File: src/rtl/cpu_seq_pkg.sv
// Shared types and constants for the CPU T-state sequencer.
package cpu_seq_pkg;

    typedef enum logic [1:0] {
        StIntSeq,
        StFetch,
        StExec,
        StJam
    } seq_state_t;

    typedef enum logic [1:0] {
        INT_NONE = 2'd0,
        INT_RST  = 2'd1,
        INT_NMI  = 2'd2,
        INT_IRQ  = 2'd3
    } int_kind_t;

    localparam logic [7:0] BRK_OPCODE = 8'h00;
    localparam logic [2:0] T_MAX      = 3'd6;

endpackage

File: src/rtl/op_timing_lut.sv
// Per-opcode timing table, decoded from the aaabbbcc opcode fields instead of a literal ROM.
module op_timing_lut (
    input  logic [7:0] opcode,
    output logic [2:0] base_cycles,
    output logic       page_penalty,
    output logic       is_branch,
    output logic       is_jam
);

    logic [2:0] w_aaa;
    logic [2:0] w_bbb;
    logic [1:0] w_cc;
    logic       w_st;
    logic       w_ld;
    logic       w_rmw;

    assign w_aaa = opcode[7:5];
    assign w_bbb = opcode[4:2];
    assign w_cc  = opcode[1:0];
    assign w_st  = (w_aaa == 3'd4);
    assign w_ld  = (w_aaa == 3'd5);
    assign w_rmw = ~w_st & ~w_ld;

    always_comb begin
        base_cycles  = 3'd2;
        page_penalty = 1'b0;
        is_branch    = 1'b0;
        is_jam       = 1'b0;
        unique case (w_cc)
            2'b00: begin
                unique case (w_bbb)
                    3'd0: base_cycles = (w_aaa == 3'd0) ? 3'd7 : (w_aaa <= 3'd3) ? 3'd6 : 3'd2;
                    3'd1: base_cycles = 3'd3;
                    3'd2: base_cycles = (w_aaa > 3'd3) ? 3'd2 : (w_aaa[0] ? 3'd4 : 3'd3);
                    3'd3: base_cycles = (w_aaa == 3'd2) ? 3'd3 : (w_aaa == 3'd3) ? 3'd5 : 3'd4;
                    3'd4: is_branch = 1'b1;
                    3'd5: base_cycles = 3'd4;
                    3'd6: base_cycles = 3'd2;
                    3'd7: begin
                        base_cycles  = w_st ? 3'd5 : 3'd4;
                        page_penalty = ~w_st;
                    end
                endcase
            end
            2'b01: begin
                unique case (w_bbb)
                    3'd0: base_cycles = 3'd6;
                    3'd1: base_cycles = 3'd3;
                    3'd2: base_cycles = 3'd2;
                    3'd3: base_cycles = 3'd4;
                    3'd4: begin
                        base_cycles  = w_st ? 3'd6 : 3'd5;
                        page_penalty = ~w_st;
                    end
                    3'd5: base_cycles = 3'd4;
                    3'd6, 3'd7: begin
                        base_cycles  = w_st ? 3'd5 : 3'd4;
                        page_penalty = ~w_st;
                    end
                endcase
            end
            2'b10: begin
                unique case (w_bbb)
                    3'd0: is_jam = (w_aaa <= 3'd3);
                    3'd1: base_cycles = w_rmw ? 3'd5 : 3'd3;
                    3'd2: base_cycles = 3'd2;
                    3'd3: base_cycles = w_rmw ? 3'd6 : 3'd4;
                    3'd4: is_jam = 1'b1;
                    3'd5: base_cycles = w_rmw ? 3'd6 : 3'd4;
                    3'd6: base_cycles = 3'd2;
                    3'd7: begin
                        base_cycles  = w_rmw ? 3'd7 : (w_st ? 3'd5 : 3'd4);
                        page_penalty = w_ld;
                    end
                endcase
            end
            2'b11: begin
                // 8-cycle illegal RMW forms clamp to 7: t_state cannot go past T6
                unique case (w_bbb)
                    3'd0: base_cycles = w_rmw ? 3'd7 : 3'd6;
                    3'd1: base_cycles = w_rmw ? 3'd5 : 3'd3;
                    3'd2: base_cycles = 3'd2;
                    3'd3: base_cycles = w_rmw ? 3'd6 : 3'd4;
                    3'd4: begin
                        base_cycles  = w_rmw ? 3'd7 : (w_st ? 3'd6 : 3'd5);
                        page_penalty = w_ld;
                    end
                    3'd5: base_cycles = w_rmw ? 3'd6 : 3'd4;
                    3'd6, 3'd7: begin
                        base_cycles  = w_rmw ? 3'd7 : (w_st ? 3'd5 : 3'd4);
                        page_penalty = w_ld;
                    end
                endcase
            end
        endcase
    end

endmodule

File: src/rtl/cpu_timing_sequencer.sv
// T-state sequencer: opcode fetch strobes, per-instruction cycle counting,
// reset/NMI/IRQ entry sequencing and JAM halt.
module cpu_timing_sequencer
    import cpu_seq_pkg::*;
#(
    parameter int unsigned RST_CYCLES = 7
) (
    input  logic       clk,
    input  logic       reset_n,
    input  logic       cpu_en,
    input  logic [7:0] rd,
    input  logic [7:0] op_in,
    input  logic       page_cross,
    input  logic       branch_taken,
    input  logic       nmi_req,
    input  logic       irq_req,
    input  logic       irq_mask,
    output logic       op_write,
    output logic [7:0] op_wd,
    output logic       sync,
    output logic [2:0] t_state,
    output logic       last_cycle,
    output logic       int_seq,
    output logic [1:0] int_kind,
    output logic       jam
);

    localparam logic [2:0] SEQ_LAST = 3'(RST_CYCLES - 1);

    seq_state_t r_state, w_state_nxt;
    int_kind_t  r_kind, w_kind_nxt;
    logic [2:0] r_t, w_t_nxt;
    logic       r_nmi_pend, w_nmi_pend_nxt;
    logic       r_nmi_prev;

    logic [2:0] w_base;
    logic       w_pen;
    logic       w_br;
    logic       w_jam_op;
    logic       w_nmi_any;
    logic       w_exec_last;
    logic       w_sample;

    op_timing_lut u_lut (
        .opcode      (op_in),
        .base_cycles (w_base),
        .page_penalty(w_pen),
        .is_branch   (w_br),
        .is_jam      (w_jam_op)
    );

    // A same-cycle edge counts as pending so it is taken at this boundary
    assign w_nmi_any      = r_nmi_pend | (nmi_req & ~r_nmi_prev);
    assign w_nmi_pend_nxt = w_sample ? 1'b0 : w_nmi_any;

    always_comb begin
        w_exec_last = 1'b0;
        if (w_br) begin
            case (r_t)
                3'd1:    w_exec_last = ~branch_taken;
                3'd2:    w_exec_last = ~page_cross;
                default: w_exec_last = 1'b1;
            endcase
        end else if (w_pen && (r_t == w_base - 3'd1)) begin
            w_exec_last = ~page_cross;
        end else begin
            w_exec_last = (r_t >= w_base - 3'd1);
        end
        if (r_t == T_MAX) begin
            w_exec_last = 1'b1;
        end
    end

    always_comb begin
        op_write    = 1'b0;
        op_wd       = rd;
        sync        = 1'b0;
        last_cycle  = 1'b0;
        int_seq     = 1'b0;
        jam         = 1'b0;
        w_sample    = 1'b0;
        w_state_nxt = r_state;
        w_t_nxt     = r_t;
        w_kind_nxt  = r_kind;
        unique case (r_state)
            StIntSeq: begin
                int_seq = 1'b1;
                if (r_t == 3'd0 && r_kind != INT_RST) begin
                    op_write = 1'b1;
                    op_wd    = BRK_OPCODE;
                end
                if (r_t == SEQ_LAST) begin
                    last_cycle = 1'b1;
                    if (r_kind == INT_RST) begin
                        w_sample = 1'b1;
                    end else begin
                        w_state_nxt = StFetch;
                        w_t_nxt     = 3'd0;
                        w_kind_nxt  = INT_NONE;
                    end
                end else begin
                    w_t_nxt = r_t + 3'd1;
                end
            end
            StFetch: begin
                sync        = 1'b1;
                op_write    = 1'b1;
                w_state_nxt = StExec;
                w_t_nxt     = 3'd1;
            end
            StExec: begin
                if (r_t == 3'd1 && w_jam_op) begin
                    jam         = 1'b1;
                    w_state_nxt = StJam;
                end else if (w_exec_last) begin
                    last_cycle = 1'b1;
                    w_sample   = 1'b1;
                end else begin
                    w_t_nxt = r_t + 3'd1;
                end
            end
            StJam: jam = 1'b1;
        endcase
        if (w_sample) begin
            w_t_nxt = 3'd0;
            if (w_nmi_any) begin
                w_state_nxt = StIntSeq;
                w_kind_nxt  = INT_NMI;
            end else if (irq_req & ~irq_mask) begin
                w_state_nxt = StIntSeq;
                w_kind_nxt  = INT_IRQ;
            end else begin
                w_state_nxt = StFetch;
                w_kind_nxt  = INT_NONE;
            end
        end
    end

    always_ff @(posedge clk or negedge reset_n) begin
        if (!reset_n) begin
            r_state    <= StIntSeq;
            r_t        <= 3'd0;
            r_kind     <= INT_RST;
            r_nmi_pend <= 1'b0;
            r_nmi_prev <= 1'b0;
        end else if (cpu_en) begin
            r_state    <= w_state_nxt;
            r_t        <= w_t_nxt;
            r_kind     <= w_kind_nxt;
            r_nmi_pend <= w_nmi_pend_nxt;
            r_nmi_prev <= nmi_req;
        end
    end

    assign t_state  = r_t;
    assign int_kind = r_kind;

endmodule

File: config.mk
export PLATFORM = ihp-sg13g2
export DESIGN_NAME = cpu_timing_sequencer
export DESIGN_NICKNAME = d
export VERILOG_FILES = /design/src/rtl/cpu_seq_pkg.sv /design/src/rtl/op_timing_lut.sv /design/src/rtl/cpu_timing_sequencer.sv
export SDC_FILE = /design/constraint.sdc
export NUM_CORES = 1
export LEC_CHECK = 0
export BUFFER_PORTS_ARGS = -buffer_cell sg13g2_buf_2
export CAP_MARGIN = 5
export CORE_MARGIN = 24
export CORE_UTILIZATION = 45
export CTS_BUF_LIST = sg13g2_buf_16
export DETAILED_ROUTE_END_ITERATION = 8
export PLACE_DENSITY = 0.7
export SLEW_MARGIN = 10
export SYNTH_ARGS = -nofsm -noshare
export SYNTH_HDL_FRONTEND = slang
export SYNTH_HIERARCHICAL = 1
export SYNTH_SLANG_ARGS = --single-unit
File: constraint.sdc
create_clock -name clk -period 6.1 [get_ports clk]
set_clock_uncertainty 0.2 [all_clocks]
set_input_delay 1.22 -clock clk [delete_from_list [all_inputs] [get_ports clk]]
set_output_delay 1.22 -clock clk [all_outputs]
set_load 0.02 [all_outputs]
# Word level (Yosys, flattened, before mapping)
# Cells that the tools add are included.
# op_classes
add_sub_neg	2
magnitude_cmp	3
n_eq_ne	30
mux	66
bitwise_logic	10
n_reduce_logical	17
# ops
cell	count
3-bit case mux with 6 select lines	3
3-bit 2-to-1 mux	13
1-bit 2-to-1 mux	25
2-bit 2-to-1 mux	12
3-bit == test (second input constant)	7
3-bit case mux with 3 select lines	2
8-bit 2-to-1 mux	2
3-bit by 2-bit == test with 1-bit output (second input constant)	5
3-bit inequality test (second input constant)	5
1-bit case mux with 2 select lines	6
3-bit case mux with 4 select lines	1
5-bit AND reduction	2
3-bit zero test	3
2-bit == test (second input constant)	4
2-bit by 1-bit == test with 1-bit output (second input constant)	3
3-bit by 1-bit == test with 1-bit output (second input constant)	2
1-bit inverter	6
2-bit case mux with 3 select lines	1
2-bit zero test	2
4-bit inequality test (second input constant)	1
1-bit case mux with 4 select lines	1
4-bit AND reduction	1
2-bit nonzero test	2
4-bit nonzero test	1
other kinds (13)	18
# word_totals
regBits	9
out_inout_bits	18
elab_cells	133

# Logic depth before layout (Yosys ltp)
# logic_depth
ltp_word	17
depth_mapped	13

# By module
# The synthesis kept the hierarchy.
# by_module_without_submodules
module	n_inst	cells_per_inst	area_per_inst_um2	seq_area_each_um2
cpu_timing_sequencer	1	107	1400.6	440.9
op_timing_lut	1	51	531.5	0.0

# Least setup slack after synthesis
# OpenSTA, ideal clock, no wires.
# synth_timing
path_kind	input port to output port
start	input op_in[6]
end	output last_cycle
t_arrival_ns	2.550
t_required_ns	4.680
setup_slack_ns	2.130
path_stages	10
path_cell_list	nand2b_2 nand2_2 a21oi_2 o21ai_1 nand4_1 o21ai_1 a21o_1 a22oi_1 a221oi_1 or2_2
# synth_between
elab_chain_len	15
# synth_lines
item	line_no	source
start: declaration	cpu_timing_sequencer.sv:12	input logic [7:0] op_in,
3-bit == test, on equally long branches	op_timing_lut.sv:20, op_timing_lut.sv:21	
1-bit inverter	op_timing_lut.sv:22	assign w_rmw = ~w_st & ~w_ld;
1-bit bitwise AND	op_timing_lut.sv:22	
1-bit 2-to-1 mux (tied with other cells)	op_timing_lut.sv:80	3'd0: base_cycles = w_rmw ? 3'd7 : 3'd6;
3-bit case mux with 6 select lines or 3-bit case mux with 3 select lines (tied branches)	op_timing_lut.sv:79, op_timing_lut.sv:63	
3-bit case mux with 4 select lines (*)	op_timing_lut.sv:29	unique case (w_cc)
net w_base[0]	cpu_timing_sequencer.sv:36	logic [2:0] w_base;
3-bit by 1-bit subtractor with 3-bit output (*)	cpu_timing_sequencer.sv:64, cpu_timing_sequencer.sv:67	
branches (longest 2 deep; another with 3-bit greater-or-equal comparator)	--	
1-bit 2-to-1 mux (*)	cpu_timing_sequencer.sv:64	end else if (w_pen && (r_t == w_base - 3'd1)) begin
1-bit 2-to-1 mux (*)	cpu_timing_sequencer.sv:58	if (w_br) begin
1-bit 2-to-1 mux (*)	cpu_timing_sequencer.sv:69	if (r_t == T_MAX) begin
1-bit 2-to-1 mux (*)	cpu_timing_sequencer.sv:115	end else if (w_exec_last) begin
1-bit 2-to-1 mux (*)	cpu_timing_sequencer.sv:112	if (r_t == 3'd1 && w_jam_op) begin
1-bit case mux with 2 select lines (*)	cpu_timing_sequencer.sv:85	unique case (r_state)
end: declaration	cpu_timing_sequencer.sv:22	output logic last_cycle,
# Mark *: on every way through the listed nets, which the timed path passes.

# Worst setup path after layout
# layout_timing
start	input op_in[4]
end	output last_cycle
# layout_between
elab_chain_len	13
# layout_lines
item	line_no	source
3-bit by 2-bit == test with 1-bit output (tied with other cells)	--	
2-bit OR reduction, on equally long branches	--	
3-bit case mux with 6 select lines (tied with other cells)	op_timing_lut.sv:79	unique case (w_bbb)
3-bit case mux with 4 select lines (*)	op_timing_lut.sv:29	
net w_base[1]	cpu_timing_sequencer.sv:36	
3-bit by 1-bit subtractor with 3-bit output (*)	cpu_timing_sequencer.sv:64, cpu_timing_sequencer.sv:67	
branches (longest 2 deep; another with 3-bit greater-or-equal comparator)	--	
1-bit 2-to-1 mux (*)	cpu_timing_sequencer.sv:64	
1-bit 2-to-1 mux (*)	cpu_timing_sequencer.sv:58	
1-bit 2-to-1 mux (*)	cpu_timing_sequencer.sv:69	
1-bit 2-to-1 mux (*)	cpu_timing_sequencer.sv:115	
1-bit 2-to-1 mux (*)	cpu_timing_sequencer.sv:112	
1-bit case mux with 2 select lines (*)	cpu_timing_sequencer.sv:85	
# Marks and branches as above.

==> impl_metrics.env <==
export IMPL_wl_metal3_mm=2.14
export IMPL_arrival_ps=2940
export IMPL_die_area_sq_mm=0.0129
export IMPL_rsz0062_at_grt="false"
export IMPL_grt_ovfl_total=0
export IMPL_drv_fanout=0
export IMPL_area_delta_synth_final_pct=23.2
export IMPL_hold_buffers=0
export IMPL_crit_path_start_kind="input port"
export IMPL_cts_num_sinks=9
export IMPL_synthCells=158
export IMPL_initial_core_util=0.489
export IMPL_gp_congestion=0.574
export IMPL_pin_count=42
export IMPL_grt_pass1_wl_mm=7.03
export IMPL_synth_avg_cell_area_sq_um=12.2
export IMPL_viasPerCell=5.78
export IMPL_dr_pass1_iters=4
export IMPL_finalSetupTns_ps=0
export IMPL_hold_viol=0
export IMPL_wl_per_cell_um=22.0
export IMPL_synth_cell_types=32
export IMPL_cap_violations=0
export IMPL_use_metal4=0
export IMPL_design_area_sq_mm=0.00238
export IMPL_ys_seq_elements=9
export IMPL_syn_nets=182
export IMPL_synth_ff_type="dfrbpq_1"
export IMPL_stdcell_count=207
export IMPL_final_cell_mix="buf_2 (41), nand2_1 (18), o21ai_1 (18)"
export IMPL_dp_hpwl_mm=3.87
export IMPL_crit_path_top_delay_cell="a221oi_1"
export IMPL_drtAntennaViolNets=0
export IMPL_cts_clk_slew_worst_paths_ps=20
export IMPL_root_buffer="buf_16"
export IMPL_fmax_mhz=229
export IMPL_grt_pass1_vias=1220
export IMPL_reg2reg_depth=7
export IMPL_yosys_warnings=4
export IMPL_crit_type="input port to output port"
export IMPL_antenna_found_initial=0
export IMPL_cts_setup_buffers=0
export IMPL_insertedDiodeCount=0
export IMPL_die_w_um=114
export IMPL_worstPathCellList="buf_2, buf_1, nor2_1, and2_1, a22oi_1, o21ai_1, o21ai_1, or3_1, a21o_1, a22oi_1, a221oi_1, or2_2, buf_2"
export IMPL_top_usage_layer="Metal2"
export IMPL_worstPathMaxFanout=8
export IMPL_row_count=16
export IMPL_fin_crit_ps=4360
export IMPL_timing_final_max_slew_violations=0
export IMPL_slowest_delay_ps=330
export IMPL_finalPower_w=0.000201
export IMPL_max_slew_margin=0.866
export IMPL_finalSetupViolations=0
export IMPL_grt_max_degree=9
export IMPL_grt_util_metal2=0.116
export IMPL_clk_latency_ps=120
export IMPL_multi_input_comb_area_sq_mm=0.00129
export IMPL_die_h_um=114
export IMPL_grt_use_metal3=0.0826
export IMPL_final_common_cell="buf_2"
export IMPL_synth_area_sq_mm=0.00193
export IMPL_crit_required_ps=4680
export IMPL_dr_first_iter_drc_count=107
export IMPL_cts_buffers=3
export IMPL_fin_crit_sh=0.715
export IMPL_p_leak_nw=110
export IMPL_cts_tree="built"
export IMPL_drc=0
export IMPL_drt_metal2_wl_mm=2.31
export IMPL_fin_nets=232
export IMPL_critPathCaptureType="output port"
export IMPL_htreeDepth=1
export IMPL_grt_use_total=0.0486
export IMPL_placed_area_sq_mm=0.00224
export IMPL_clockBufferDepth=2
export IMPL_ys_seq_area_frac=0.228
export IMPL_power_density_mw_per_mm2=84.4
export IMPL_io_buffers=41
export IMPL_status="finished, final reports clean"
export IMPL_metal4_length_um=104
export IMPL_worstMarginPinSlew_ps=337
export IMPL_dp_cells=203
export IMPL_final_layout_size_suffix_gt1_frac=0.242
export IMPL_hp_class="register to register"
export IMPL_core_area_sq_mm=0.00395
export IMPL_num_tap_cells=0
export IMPL_fillers=233
export IMPL_ir_drop_uv=522
export IMPL_post_route_util=0.603
export IMPL_final_seq_area_sq_um=441
export IMPL_wl_mm=4.56
export IMPL_post_cts_resize_count=0
export IMPL_hold_depth=2
export IMPL_num_vias=1196
==> cell type report <==
type                    count  area share
flip-flops and latches      9       0.185
clock inverters             1     0.00229
inverters                  12      0.0274
repair buffers             51       0.187
multi-input cells         131       0.541
clock buffers               3      0.0572
==> logic make-up after synthesis <==
kind of cell,share of synthesized area
muxes,0.0376
DFF,0.228
and+or+nand+nor,0.366
AOI/OAI and AO/OA,0.248
xor gates and xnor gates,0.0150
buffers and inverters,0.105
==> flip-flops by register name (all words and copies together) (netlist names) <==
register    cells
t_state         3
int_kind        2
r_state         2
r_nmi_pend      1
r_nmi_prev      1
==> routing by layer <==
layer | vias to the layer above | part of all wire
Metal1 | 649 | -
Metal3 | 23 | 0.47
Metal5 | - | 0
Metal4 | 0 | 0.023
Metal2 | 524 | 0.51
==> synthesized netlist by cell type, types with 4 or more instances <==
library cell | n | area share
nand2b_1 | 5 | 0.023
mux2_1 | 4 | 0.038
inv_1 | 12 | 0.034
and2_1 | 11 | 0.052
a21oi_1 | 10 | 0.047
dfrbpq_1 | 9 | 0.23
nor2_1 | 13 | 0.049
a21o_1 | 8 | 0.053
nor2b_1 | 8 | 0.038
o21ai_1 | 18 | 0.085
a22oi_1 | 6 | 0.034
nand2_1 | 18 | 0.068
==> worst paths after layout <==
kind	startpoint	to	slack, ps
worst max register to register	t_state[1]	r_state[0]	4320
max in group asynchronous	reset_n	int_kind[1]	4380
worst max-delay path	op_in[4]	last_cycle	1740
worst min register to register	r_nmi_pend	r_nmi_pend	100
worst min-delay path	r_nmi_pend	r_nmi_pend	100
min in group asynchronous	reset_n	t_state[0]	1090
==> worst max-delay path: cells and delay by family <==
kind	cells	cell delay, ps
buffers and inverters	3	310
AOI/OAI and AO/OA	6	910
and+or+nand+nor	4	490
==> metrics by stage <==
stage                     setup WS (ps)  hold slack (ps)
after global routing               1530              119
after detailed placement           1730             96.3
after global placement             1800             88.2
final                              1740              103
after floorplan                    2130             72.8
after CTS                          1730              105
==> power breakdown <==
part	total (W)	internal, W	switching [W]
logic	0.0000329	0.0000155	0.0000174
registers	0.0000770	0.0000762	0.000000784
clock network	0.0000910	0.0000719	0.0000190
total	0.000201	0.000164	0.0000372
Note: power is estimated with default switching activity, not from simulation.
